==> src/rtl/grad_update.sv <==
// grad_update -- backward-path weight update for one feature/weight pair.
//
// Per sample: err = predicted - target, grad = 2*err*feature,
// weight -= grad >>> LR_SHIFT, with the new weight saturated to W_WIDTH.
// The err*feature product is built bit-serially, one feature bit per cycle.
//
// Build option: define GRAD_CLIP_EN to clamp delta to [-CLIP_MAG, CLIP_MAG]
// before the subtraction. Without it CLIP_MAG has no effect.
//
// Ports:
//   clk_i        clock, rising edge
//   rst_i        synchronous active-low reset
//   en_i         global enable; low freezes FSM and all registers
//   start_i      sample strobe, accepted only in IDLE
//   target_i     unsigned target label
//   predicted_i  signed prediction
//   feature_i    unsigned feature paired with this weight
//   wload_i      weight preload strobe, accepted only in IDLE (wins over start_i)
//   wdata_i      signed weight preload value
//   weight_o     current signed weight
//   err_o        signed error latched for the current sample
//   busy_o       high while a sample is in flight
//   done_o       one-cycle pulse on the edge weight_o takes its new value
//
// state | meaning
// IDLE  | waiting for wload_i / start_i
// LOAD  | form err from captured inputs, clear accumulator and bit counter
// MUL   | one feature bit per cycle: acc += err << cnt when bit set
// UPD   | phase 0: register saturated new weight; phase 1: commit, pulse done
module grad_update #(
    parameter int                        W_WIDTH    = 16,
    parameter int                        FEAT_WIDTH = 8,
    parameter int                        LR_SHIFT   = 10,
    parameter logic signed [W_WIDTH-1:0] W_INIT     = '0,
    parameter int                        CLIP_MAG   = 256
) (
    input  logic                        clk_i,
    input  logic                        rst_i,
    input  logic                        en_i,
    input  logic                        start_i,
    input  logic [3:0]                  target_i,
    input  logic signed [22:0]          predicted_i,
    input  logic [FEAT_WIDTH-1:0]       feature_i,
    input  logic                        wload_i,
    input  logic signed [W_WIDTH-1:0]   wdata_i,
    output logic signed [W_WIDTH-1:0]   weight_o,
    output logic signed [23:0]          err_o,
    output logic                        busy_o,
    output logic                        done_o
);

    localparam int CNT_W = (FEAT_WIDTH > 1) ? $clog2(FEAT_WIDTH) : 1;
    localparam int WX    = W_WIDTH + 34;

`ifdef GRAD_CLIP_EN
    localparam bit CLIP_ON = 1'b1;
`else
    localparam bit CLIP_ON = 1'b0;
`endif

    localparam logic signed [32:0]    CLIP_POS = 33'(CLIP_MAG);
    localparam logic signed [32:0]    CLIP_NEG = -CLIP_POS;
    localparam logic signed [WX-1:0]  W_MAX    = {{(WX-W_WIDTH+1){1'b0}}, {(W_WIDTH-1){1'b1}}};
    localparam logic signed [WX-1:0]  W_MIN    = {{(WX-W_WIDTH+1){1'b1}}, {(W_WIDTH-1){1'b0}}};
    localparam logic [CNT_W-1:0]      CNT_LAST = CNT_W'(FEAT_WIDTH - 1);

    typedef enum logic [1:0] {IDLE, LOAD, MUL, UPD} state_t;

    state_t                     state_q, state_d;
    logic signed [W_WIDTH-1:0]  weight_q, weight_d;
    logic signed [W_WIDTH-1:0]  wnew_q, wnew_d;
    logic signed [23:0]         err_q, err_d;
    logic signed [32:0]         acc_q, acc_d;
    logic [CNT_W-1:0]           cnt_q, cnt_d;
    logic signed [22:0]         pred_q, pred_d;
    logic [3:0]                 tgt_q, tgt_d;
    logic [FEAT_WIDTH-1:0]      feat_q, feat_d;
    logic                       busy_q, busy_d;
    logic                       done_q, done_d;
    logic                       upd_ph_q, upd_ph_d;

    logic signed [23:0]         err_c;
    logic signed [32:0]         err_ext_c, partial_c, grad_c, delta_c, delta_clip_c;
    logic signed [WX-1:0]       diff_c;
    logic signed [W_WIDTH-1:0]  wnew_c;

    assign err_c     = $signed({pred_q[22], pred_q}) - $signed({20'd0, tgt_q});
    assign err_ext_c = {{9{err_q[23]}}, err_q};
    assign partial_c = err_ext_c <<< cnt_q;
    assign grad_c    = acc_q <<< 1;
    assign delta_c   = grad_c >>> LR_SHIFT;

    always_comb begin
        delta_clip_c = delta_c;
        if (CLIP_ON) begin
            if (delta_c > CLIP_POS)
                delta_clip_c = CLIP_POS;
            else if (delta_c < CLIP_NEG)
                delta_clip_c = CLIP_NEG;
        end
    end

    // Wide enough that the subtraction itself can never wrap.
    assign diff_c = $signed({{(WX-W_WIDTH){weight_q[W_WIDTH-1]}}, weight_q})
                  - $signed({{(WX-33){delta_clip_c[32]}}, delta_clip_c});

    always_comb begin
        wnew_c = diff_c[W_WIDTH-1:0];
        if (diff_c > W_MAX)
            wnew_c = W_MAX[W_WIDTH-1:0];
        else if (diff_c < W_MIN)
            wnew_c = W_MIN[W_WIDTH-1:0];
    end

    always_comb begin
        state_d  = state_q;
        weight_d = weight_q;
        wnew_d   = wnew_q;
        err_d    = err_q;
        acc_d    = acc_q;
        cnt_d    = cnt_q;
        pred_d   = pred_q;
        tgt_d    = tgt_q;
        feat_d   = feat_q;
        busy_d   = busy_q;
        done_d   = done_q;
        upd_ph_d = upd_ph_q;
        if (en_i) begin
            done_d = 1'b0;
            case (state_q)
                IDLE: begin
                    if (wload_i) begin
                        weight_d = wdata_i;
                    end else if (start_i) begin
                        pred_d  = predicted_i;
                        tgt_d   = target_i;
                        feat_d  = feature_i;
                        busy_d  = 1'b1;
                        state_d = LOAD;
                    end
                end
                LOAD: begin
                    err_d   = err_c;
                    acc_d   = '0;
                    cnt_d   = '0;
                    state_d = MUL;
                end
                MUL: begin
                    if (feat_q[cnt_q])
                        acc_d = acc_q + partial_c;
                    cnt_d = cnt_q + CNT_W'(1);
                    if (cnt_q == CNT_LAST) begin
                        upd_ph_d = 1'b0;
                        state_d  = UPD;
                    end
                end
                UPD: begin
                    // Saturated result is registered first so the wide
                    // subtract/compare has a full cycle before the commit.
                    if (!upd_ph_q) begin
                        wnew_d   = wnew_c;
                        upd_ph_d = 1'b1;
                    end else begin
                        weight_d = wnew_q;
                        done_d   = 1'b1;
                        busy_d   = 1'b0;
                        upd_ph_d = 1'b0;
                        state_d  = IDLE;
                    end
                end
                default: state_d = IDLE;
            endcase
        end
    end

    always_ff @(posedge clk_i) begin
        if (!rst_i) begin
            state_q  <= IDLE;
            weight_q <= W_INIT;
            wnew_q   <= '0;
            err_q    <= '0;
            acc_q    <= '0;
            cnt_q    <= '0;
            pred_q   <= '0;
            tgt_q    <= '0;
            feat_q   <= '0;
            busy_q   <= 1'b0;
            done_q   <= 1'b0;
            upd_ph_q <= 1'b0;
        end else begin
            state_q  <= state_d;
            weight_q <= weight_d;
            wnew_q   <= wnew_d;
            err_q    <= err_d;
            acc_q    <= acc_d;
            cnt_q    <= cnt_d;
            pred_q   <= pred_d;
            tgt_q    <= tgt_d;
            feat_q   <= feat_d;
            busy_q   <= busy_d;
            done_q   <= done_d;
            upd_ph_q <= upd_ph_d;
        end
    end

    assign weight_o = weight_q;
    assign err_o    = err_q;
    assign busy_o   = busy_q;
    assign done_o   = done_q;

endmodule

==> config.mk <==
export PLATFORM = ihp-sg13g2
export DESIGN_NAME = grad_update
export DESIGN_NICKNAME = d
export VERILOG_FILES = /design/src/rtl/grad_update.sv
export SDC_FILE = /design/constraint.sdc
export NUM_CORES = 1
export LEC_CHECK = 0
export BUFFER_PORTS_ARGS = -buffer_cell sg13g2_buf_2
export CAP_MARGIN = 10
export CORE_ASPECT_RATIO = 2
export CORE_UTILIZATION = 48
export CTS_BUF_LIST = sg13g2_buf_16
export CTS_CLUSTER_DIAMETER = 100
export DETAILED_ROUTE_END_ITERATION = 8
export GPL_TIMING_DRIVEN = 0
export PLACE_DENSITY = 0.67
export RECOVER_POWER = 100
export SYNTH_ARGS = -nofsm -noshare
export SYNTH_HDL_FRONTEND = slang
export SYNTH_SLANG_ARGS = --single-unit
==> constraint.sdc <==
create_clock -name clk_i -period 3 [get_ports clk_i]
set_input_delay 0.15 -clock clk_i [delete_from_list [all_inputs] [get_ports clk_i]]
set_output_delay 0.15 -clock clk_i [all_outputs]
set_load 0.05 [all_outputs]
==> results of run 1 <==
-- state kept, by name (all words and copies together) (netlist names), 2 cells and up --
| signal | cells |
|---|---|
| wnew_q | 16 |
| pred_q | 23 |
| err_o | 24 |
| feat_q | 8 |
| weight_o | 16 |
| tgt_q | 4 |
| state_q | 2 |
| acc_q | 32 |
| cnt_q | 3 |
-- routing by layer --
metal,GRT usage,vias up,share of wire
Metal1,-,5459,-
Metal2,0.358,4983,0.55
Metal3,0.127,666,0.30
Metal4,0.0311,8,0.14
Metal5,0,-,0.00040
-- critical path, delay by kind of cell, from the launching register on --
family | cells | cell delay [ns]
compound gates | 7 | 0.77
buf+inv | 7 | 0.72
flops | 1 | 0.19
mux | 2 | 0.46
simple gates | 7 | 0.81
-- logic make-up (layout without fill, tap and decap cells) --
kind of cell | count (synthesis) | after routing | share of synthesized area
flops | 131 | 131 | 0.346
simple gates | 527 | 527 | 0.246
xor+xnor | 71 | 71 | 0.0555
buf+inv | 163 | 501 | 0.0886
mux | 55 | 55 | 0.0733
other cells | 1 | 131 | 0.000391
compound gates | 363 | 363 | 0.191
-- where the power goes --
group / switching [µW] / internal [µW] / total, µW
Clock: 805 / 2360 / 3170
Combinational: 228 / 161 / 389
Sequential: 24.3 / 2420 / 2440
-- how the worst min path moves through the flow --
stage	startpoint	endpoint	slack [ns]	cells after the start
global route	target_i[1]	tgt_q[1]	0.003	3
floorplan	feature_i[0]	feat_q[0]	0.26	2
global placement	feat_q[2]	feat_q[2]	0.29	2
detailed placement	feat_q[7]	feat_q[7]	0.30	2
CTS	target_i[3]	tgt_q[3]	0.001	3
finish	predicted_i[17]	pred_q[17]	0.03	3
-- repair_timing --
item                                    CTS  global route
setup buffers                            59            54
gates resized for setup                  67            56
pin swaps                                42            60
hold endpoints to repair                 17             2
hold buffers                             17             2
endpoints found under the setup margin   47            33
-- through the flow --
stage          std cells  hold WS, ns  power, µW  setup slack (ns)
2_1_floorplan       1441        0.256       2680             0.306
3_3_place_gp        1537        0.295       2780            -0.293
3_5_place_dp        1611        0.299       2800             -1.25
4_1_cts             1734      0.00128       6000            -0.103
5_1_grt             1779      0.00298       6160            -0.298
6_report            1779       0.0324       6000            -0.113
-- final cells by class --
cell class / count / area [µm²]
Buffer: 114 / 1440
Tie cell: 131 / 951
Timing Repair Buffer: 291 / 2840
Inverter: 44 / 254
Fill cell: 1981 / 13400
Sequential cell: 131 / 6420
Clock inverter: 3 / 16.3
Multi-Input combinational cell: 1016 / 10700
Clock buffer: 49 / 2220
-- placed cells by master, fill, tap and decap left out, types with 3 or more instances in the layout --
cell type        n
buf_2           86
nor4_2           7
and3_1          10
a21oi_2         23
inv_1           43
or3_1            4
nor3_1          34
mux2_1          19
buf_4           11
and4_1           3
buf_16          62
nand2b_1        60
buf_8           27
nor4_1           3
xnor2_1         49
and2_1          20
buf_1          249
o21ai_1        128
a22oi_1         41
dfrbpq_1       127
or4_1            6
xor2_1          22
nor2b_1         27
a21o_1          18
a21oi_1        139
or2_1            9
mux2_2          19
tiehi          131
nor2b_2          7
nand2_1        133
nand3_1         22
nor2_1         130
nand3b_1         6
dfrbpq_2         4
mux4_1          17
nor3_2          12
nand4_1         15
nand2_2         12
a221oi_1        14
dlygate4sd3_1   19
==> results_dict.tcl, run 1 <==
set metrics [dict create \
    outcome "finished, violations left" \
    violations "max-fanout violations, negative setup slack" \
    drc 0 \
    route.metal3.wl_um 15000 \
    startpoint_type "flop" \
    rows 73 \
    yosysUniqueCellTypes 43 \
    power.leakage_uw 1.02 \
    relSlewSlack 0.832 \
    ys_warn_count 1 \
    grt_max_degree 17 \
    yosysSeqAreaShare 0.346 \
    avgViaCountPerCell 6.25 \
    crit_top_cell "buf_16" \
    fin_crit_sh 1.04 \
    place_area_mm2 0.0209 \
    clock_sinks 131 \
    synth_top_cell_area_share 0.346 \
    clock.fmax_ghz 0.321 \
    crit_path_end_kind "flop" \
    grt_first_pass_wirelength_um 72700 \
    synthTopCellsByArea "dfrbpq_1 (35%), a21oi_1 (7.6%), o21ai_1 (6.3%), nand2_1 (5.7%), nor2_1 (5.1%)" \
    core_mm2 0.0383 \
    setup_ws_ns -0.113 \
    drv_fanout 1 \
    clockRootBuffer "buf_16" \
    wl_metal4_um 7160 \
    taps 0 \
    synth_area_per_cell_um2 14.2 \
    overflow 0 \
    syn_to_final_growth_pct 34.1 \
    grt_use_total 0.121 \
    grt_antenna_before_repair 0 \
    critPathMaxFanout 7 \
    layout-drive-gt1-share 0.158 \
    r2r_cells 23 \
    setup_viol 4 \
    fp.dieArea_mm2 0.0545 \
    wl_per_cell_um 27.9 \
    final_area_mm2 0.0249 \
    die_y_um 313 \
    critical_path.max_stage_delay_ns 0.28 \
    fin_util 0.650 \
    yosysTopAreaCell "dfrbpq_1" \
    clk_pin_slew_ns 0.02 \
    cp-endpoint "acc_q[30]" \
    required_ns 3.15 \
    vias 11100 \
    reg2reg_from "cnt_q[1]" \
    critPathKind "reg2reg" \
    hpwl_um 38500 \
    cp-startpoint "cnt_q[1]" \
    floorplan.io_pins 98 \
    drt_wl_total_um 49700 \
    die_x_um 174 \
    synth-seq-cells 131 \
    diodes 0 \
    fin_nets 1834 \
    grt_pass1_vias 10000 \
    arrival_ns 3.27 \
    final_antenna_net_count 0 \
    crit_path_cell_trace "buf_16 -> buf_16 -> buf_16 -> mux2_2 -> mux4_1 -> or2_1 -> a221oi_1 -> nor3_2 -> buf_1 -> nor2_1 -> a21oi_2 -> a21oi_2 -> o21ai_1 -> o21ai_1 -> buf_4 -> a22oi_1 -> nor4_2 -> buf_2 -> nor4_2 -> nor3_2 -> buf_2 -> a21o_1 -> nand3_1" \
    drv_cap 0 \
    clockBufferDepth 3 \
    synthFlopType "dfrbpq_1" \
    tns_ns -0.315 \
    report.final.slew_viol_count 0 \
    drt_iter0_markers 989 \
    timing.rr.end "acc_q[30]" \
    synth_common_cells "a21oi_1 (156), nand2_1 (145), dfrbpq_1 (131), nor2_1 (131), o21ai_1 (128)" \
    fin_crit_ns 3.11 \
    cp_slowest_cell "mux4_1" \
    numCtsBuffers 49 \
    rsz0062_at_grt "yes" \
    cts_max_level 5 \
    portBuffers 96 \
    reg2reg_slack_ns -0.11 \
    ir_drop_v 0.00373 \
    synthCells 1311 \
    globalplace.congestion 0.532 \
    worst_pin_slew_ns 0.422 \
    initial_core_util 0.485 \
    power_density_mw_per_mm2 241 \
    tritoncts "done" \
    synthMostInstantiatedCell "a21oi_1" \
    firstDrtPassIters 5 \
    hold_viol 0 \
    metal2_length_um 27500 \
    fin_worst_skew_ns 0.0104 \
    hp-class "in2reg" \
    clkLatencyLatePin_ns 0.29 \
    netlist_area_mm2 0.0186 \
]
No activity file was read; power rests on OpenSTA's default activity.
==> run 2: changes to the inputs <==
--- a/config.mk
+++ b/config.mk
@@ -13,6 +13,7 @@
 export CTS_CLUSTER_DIAMETER = 100
 export DETAILED_ROUTE_END_ITERATION = 8
 export GPL_TIMING_DRIVEN = 0
+export MAX_ROUTING_LAYER = Metal4
 export PLACE_DENSITY = 0.67
 export RECOVER_POWER = 100
 export SYNTH_ARGS = -nofsm -noshare
==> results_dict.tcl, run 2 (synthesis results as in run 1) <==
set metrics [dict create \
    layout_common_cells "buf_1 (249), a21oi_1 (140), nand2_1 (135), tiehi (131), nor2_1 (130)" \
    taps 0 \
    worst_pin_slew_ns 0.440 \
    switching_share 0.177 \
    drc 0 \
    clk_pin_slew_ns 0.02 \
    power.leakage_uw 1.02 \
    p_clk_frac 0.529 \
    clkLatencyLatePin_ns 0.29 \
    pwr-share-comb 0.065 \
    globalplace.congestion 0.662 \
    hold_slack_ns 0.0313 \
    vias 11200 \
    syn_to_final_growth_pct 33.9 \
    portBuffers 96 \
    critPathKind "reg2reg" \
    grt_use_metal3 0.127 \
    core_mm2 0.0383 \
    place_area_mm2 0.0209 \
    die_y_um 313 \
    netSwitchingPower_uw 1060 \
    clockBufferDepth 3 \
    fin_worst_skew_ns 0.00759 \
    fin_crit_sh 1.03 \
    wl_per_cell_um 27.8 \
    p_seq_frac 0.407 \
    ir_drop_v 0.00454 \
    fin_nets 1838 \
    fp.dieArea_mm2 0.0545 \
    critPathMaxFanout 7 \
    clockRootBuffer "buf_16" \
    final_antenna_net_count 0 \
    top_usage_layer "Metal2" \
    initial_core_util 0.485 \
    grt_first_pass_wirelength_um 72900 \
    crit_path_end_kind "flop" \
    rsz0062_at_grt "yes" \
    internal_power_uw 4940 \
    avgViaCountPerCell 6.27 \
    largest_register "acc_q" \
    violations "max-fanout violations, negative setup slack" \
    diodes 0 \
    overflow 0 \
    grt_max_degree 17 \
    hp-class "in2reg" \
    tritoncts "done" \
    dp_cells 1611 \
    grt_pass1_vias 10000 \
    final_area_mm2 0.0249 \
    die_x_um 174 \
    required_ns 3.16 \
    floorplan.io_pins 98 \
    setup_ws_ns -0.102 \
    layout-drive-gt1-share 0.158 \
    clock.fmax_ghz 0.322 \
    arrival_ns 3.26 \
    rows 73 \
    r2r_cells 23 \
    report.final.slew_viol_count 0 \
    regArea_mm2 0.00642 \
    reg2reg_from "cnt_q[1]" \
    drv_fanout 1 \
    hpwl_um 38500 \
    grt_antenna_before_repair 0 \
    metal4_usage 0.0313 \
    clock_sinks 131 \
    fillers 1976 \
    startpoint_type "flop" \
    layout_commonest_cell "buf_1" \
    largest_reg_flops 32 \
    outcome "finished, violations left" \
    grt_use_metal2 0.359 \
    cts_max_level 5 \
    drv_cap 0 \
    cp-endpoint "acc_q[30]" \
    firstDrtPassIters 5 \
    hold_viol 0 \
    drt_iter0_markers 951 \
    cp-startpoint "cnt_q[1]" \
    relSlewSlack 0.825 \
    reg2reg_slack_ns -0.10 \
    drt_wl_total_um 49500 \
    timing.rr.end "acc_q[30]" \
    power_density_mw_per_mm2 241 \
    grt_use_total 0.168 \
    fin_crit_ns 3.10 \
    fin_cells 1783 \
    numCtsBuffers 49 \
    setup_viol 4 \
    multi_input_area_mm2 0.0107 \
]
## run 2: cell types whose count changed in the layout (fill, tap and decap cells not counted), sizes merged
cell,change
buf,+4
## run 2: routing by layer
layer   routed length, µm  vias up
Metal1                  -     5478
Metal2              27300     5033
Metal3              15200      671
Metal4               7040        0
Metal5                  0        -
## run 2: power by group through the flow
stage                     clock [µW]  combinational (µW)  sequential (µW)
after detailed placement           0                 346             2450
after CTS                       3190                 370             2440
after floorplan                    0                 204             2480
final                           3170                 388             2440
after global routing            3290                 425             2440
after global placement             0                 325             2450
## run 2: how the worst min path moves through the flow
stage                         start          to  slack, ns  depth (start not counted)
global placement          feat_q[2]   feat_q[2]       0.29                          2
CTS                     target_i[3]    tgt_q[3]      0.001                          3
floorplan              feature_i[0]   feat_q[0]       0.26                          2
finish              predicted_i[17]  pred_q[17]       0.03                          3
global route            target_i[1]    tgt_q[1]      0.005                          3
detailed placement        feat_q[7]   feat_q[7]       0.30                          2
## run 2: area by class of cell
class,count,area share
Multi-Input combinational cell,1016,0.431
Sequential cell,131,0.258
Timing Repair Buffer,296,0.115
Clock buffer,49,0.0894
Buffer,113,0.0567
Tie cell,131,0.0382
Inverter,44,0.0102
Clock inverter,3,0.000657
## run 2: stage by stage
stage / worst slack, ns / TNS [ns] / power (µW) / utilization
floorplan: 0.306 / 0 / 2680 / -
global placement: -0.293 / -2.39 / 2780 / 0.532
detailed placement: -1.25 / -30.15 / 2800 / 0.546
CTS: -0.103 / -0.244 / 6000 / 0.632
global route: -0.301 / -2.56 / 6160 / 0.650
finish: -0.102 / -0.310 / 6000 / 0.650
## run 2: critical path, stage by stage, from the launching register on
cell and delay, ns:
dfrbpq_2 0.19, buf_16 0.08, buf_16 0.07, buf_16 0.07, mux2_2 0.18, mux4_1 0.28, or2_1 0.14, a221oi_1 0.19
nor3_2 0.11, buf_1 0.08, nor2_1 0.09, a21oi_2 0.11, a21oi_2 0.10, o21ai_1 0.09, o21ai_1 0.11, buf_4 0.17
a22oi_1 0.10, nor4_2 0.19, buf_2 0.14, nor4_2 0.06, nor3_2 0.15, buf_2 0.12, a21o_1 0.07, nand3_1 0.08
## run 2: what timing repair did
item	in CTS	in global routing
setup buffers	59	59
pin swaps	42	62
gates resized for setup	67	48
setup endpoints to repair	47	33
hold buffers	17	2
hold endpoints to repair	17	2
gates cloned	0	0
==> run 3: changes to the inputs <==
--- a/config.mk
+++ b/config.mk
@@ -7,7 +7,7 @@
 export LEC_CHECK = 0
 export BUFFER_PORTS_ARGS = -buffer_cell sg13g2_buf_2
 export CAP_MARGIN = 10
-export CORE_ASPECT_RATIO = 2
+export CORE_ASPECT_RATIO = 1.2
 export CORE_UTILIZATION = 48
 export CTS_BUF_LIST = sg13g2_buf_16
 export CTS_CLUSTER_DIAMETER = 100
@@ -16,6 +16,7 @@
 export MAX_ROUTING_LAYER = Metal4
 export PLACE_DENSITY = 0.67
 export RECOVER_POWER = 100
+export SLEW_MARGIN = 20
 export SYNTH_ARGS = -nofsm -noshare
 export SYNTH_HDL_FRONTEND = slang
 export SYNTH_SLANG_ARGS = --single-unit
==> constraint.sdc (replaced) <==
create_clock -name clk_i -period 2.9 [get_ports clk_i]
set_input_delay 0.145 -clock clk_i [delete_from_list [all_inputs] [get_ports clk_i]]
set_output_delay 0.145 -clock clk_i [all_outputs]
set_load 0.05 [all_outputs]
==> results_dict.tcl, run 3 (synthesis results as in run 1) <==
set metrics [dict create \
    grt_max_degree 17 \
    required_ns 3.06 \
    drt_iter0_markers 783 \
    drt_wl_total_um 48400 \
    cp_slowest_cell "nor4_2" \
    grt_use_total 0.161 \
    largest_register "acc_q" \
    final_area_mm2 0.0250 \
    fin_crit_ns 3.12 \
    fp.dieArea_mm2 0.0537 \
    rsz0062_at_grt "yes" \
    fin_worst_skew_ns 0.0122 \
    crit_path_cell_trace "buf_16 -> buf_16 -> buf_16 -> buf_16 -> buf_16 -> buf_16 -> mux4_1 -> mux2_2 -> buf_2 -> xnor2_1 -> nor3_2 -> buf_2 -> a21oi_2 -> and4_2 -> o21ai_1 -> o21ai_1 -> buf_4 -> a22oi_1 -> nor4_2 -> nor4_2 -> nor3_2 -> mux2_1 -> o21ai_1" \
    hpwl_um 35600 \
    hp-class "in2reg" \
    clk_pin_slew_ns 0.02 \
    relSlewSlack 0.818 \
    wl_metal4_um 4010 \
    startpoint_type "flop" \
    power.leakage_uw 0.983 \
    clock.fmax_ghz 0.321 \
    vias 11000 \
    die_y_um 250 \
    critPathMaxFanout 8 \
    grt_first_pass_wirelength_um 71600 \
    layout_commonest_cell "buf_1" \
    layout-drive-gt1-share 0.150 \
    rows 56 \
    hold_viol 0 \
    clockRootBuffer "buf_16" \
    fin_crit_sh 1.07 \
    path_buf_inv 9 \
    drv_fanout 1 \
    crit_top_cell "buf_16" \
    layout_common_cells "buf_1 (267), nand2_1 (140), a21oi_1 (132), tiehi (131), nor2_1 (130)" \
    report.final.slew_viol_count 0 \
    core_mm2 0.0379 \
    grt_pass1_vias 10300 \
    cp.depth 23 \
    taps 0 \
    tritoncts "done" \
    tns_ns -1.05 \
    final_antenna_net_count 0 \
    grt_antenna_before_repair 0 \
    route.metal3.wl_um 18600 \
    outcome "finished, violations left" \
    holdPathStages 3 \
    highest_layer "Metal4" \
    overflow 0 \
    setup_ws_ns -0.216 \
    crit_path_end_kind "flop" \
    critPathKind "reg2reg" \
    initial_core_util 0.490 \
    globalplace.congestion 0.645 \
    syn_to_final_growth_pct 34.6 \
    drv_cap 0 \
    clkLatencyLatePin_ns 0.29 \
    power_density_mw_per_mm2 250 \
    metal2_length_um 25800 \
    wl_per_cell_um 27.0 \
    firstDrtPassIters 5 \
    diodes 0 \
    arrival_ns 3.28 \
    fin_util 0.659 \
    place_area_mm2 0.0209 \
    ir_drop_v 0.00765 \
    critical-path-top-delay-family "simple AND/OR/NAND/NOR gates" \
    r2r_cells 23 \
    largest_reg_flops 32 \
    clockBufferDepth 3 \
    floorplan.io_pins 98 \
    portBuffers 96 \
    worst_pin_slew_ns 0.457 \
    numCtsBuffers 49 \
    critical_path.max_stage_delay_ns 0.27 \
    clock_sinks 131 \
    drc 0 \
    place_ws_ns -1.18 \
    setup_viol 20 \
    violations "max-fanout violations, negative setup slack" \
    fin_nets 1848 \
    die_x_um 215 \
    hold_slack_ns 0.0308 \
    cts_max_level 5 \
    avgViaCountPerCell 6.15 \
]
-- run 3: changes by cell type in the layout (fill, tap and decap cells not counted), sizes merged --
cell / change
buf: +3
dlygate4sd3: +7
-- run 3: final timing paths --
kind	from	endpoint	slack (ns)
max	cnt_q[0]	acc_q[31]	-0.22
min	feature_i[2]	feat_q[2]	0.03
max reg2reg	cnt_q[0]	acc_q[31]	-0.22
min reg2reg	busy_o	busy_o	0.31
-- run 3: final cells by class --
type	instances	area (µm²)
plain buffers	113	1370
clock inverters	3	16.3
fillers	1960	12900
tie cells	131	951
clock buffers	49	2220
repair buffers	306	3010
multi-input cells	1016	10800
flip-flops and latches	131	6420
inverters	44	254
-- run 3: layer usage --
layer | vias to the layer above | global-route usage
Metal1 | 5490 | -
Metal2 | 5012 | 0.313
Metal3 | 531 | 0.160
Metal4 | 0 | 0.0109
Metal5 | - | -
-- run 3: per-stage QoR --
stage	std cells	total power [µW]
after floorplan	1441	2770
after global placement	1537	2870
after detailed placement	1613	2890
after CTS	1752	6230
after global routing	1793	6390
final	1793	6240
-- run 3: worst reg2reg max path, stage delays in order, from the launching register on --
cell and delay (ns):
dfrbpq_2 0.22, buf_16 0.09, buf_16 0.07, buf_16 0.07
buf_16 0.08, buf_16 0.07, buf_16 0.07, mux4_1 0.25
mux2_2 0.20, buf_2 0.10, xnor2_1 0.09, nor3_2 0.06
buf_2 0.09, a21oi_2 0.09, and4_2 0.18, o21ai_1 0.09
o21ai_1 0.08, buf_4 0.15, a22oi_1 0.12, nor4_2 0.27
nor4_2 0.09, nor3_2 0.19, mux2_1 0.21, o21ai_1 0.08
-- run 3: power breakdown --
| group | switching (µW) | internal, µW |
|---|---|---|
| clock | 873 | 2450 |
| sequential | 25.5 | 2500 |
| combinational | 231 | 165 |
-- run 3: timing repair --
item	in CTS	in global routing
gates resized for setup	65	61
hold buffers	22	4
endpoints found under the hold margin	22	4
pin swaps	26	40
setup endpoints to repair	47	30
setup buffers	67	47
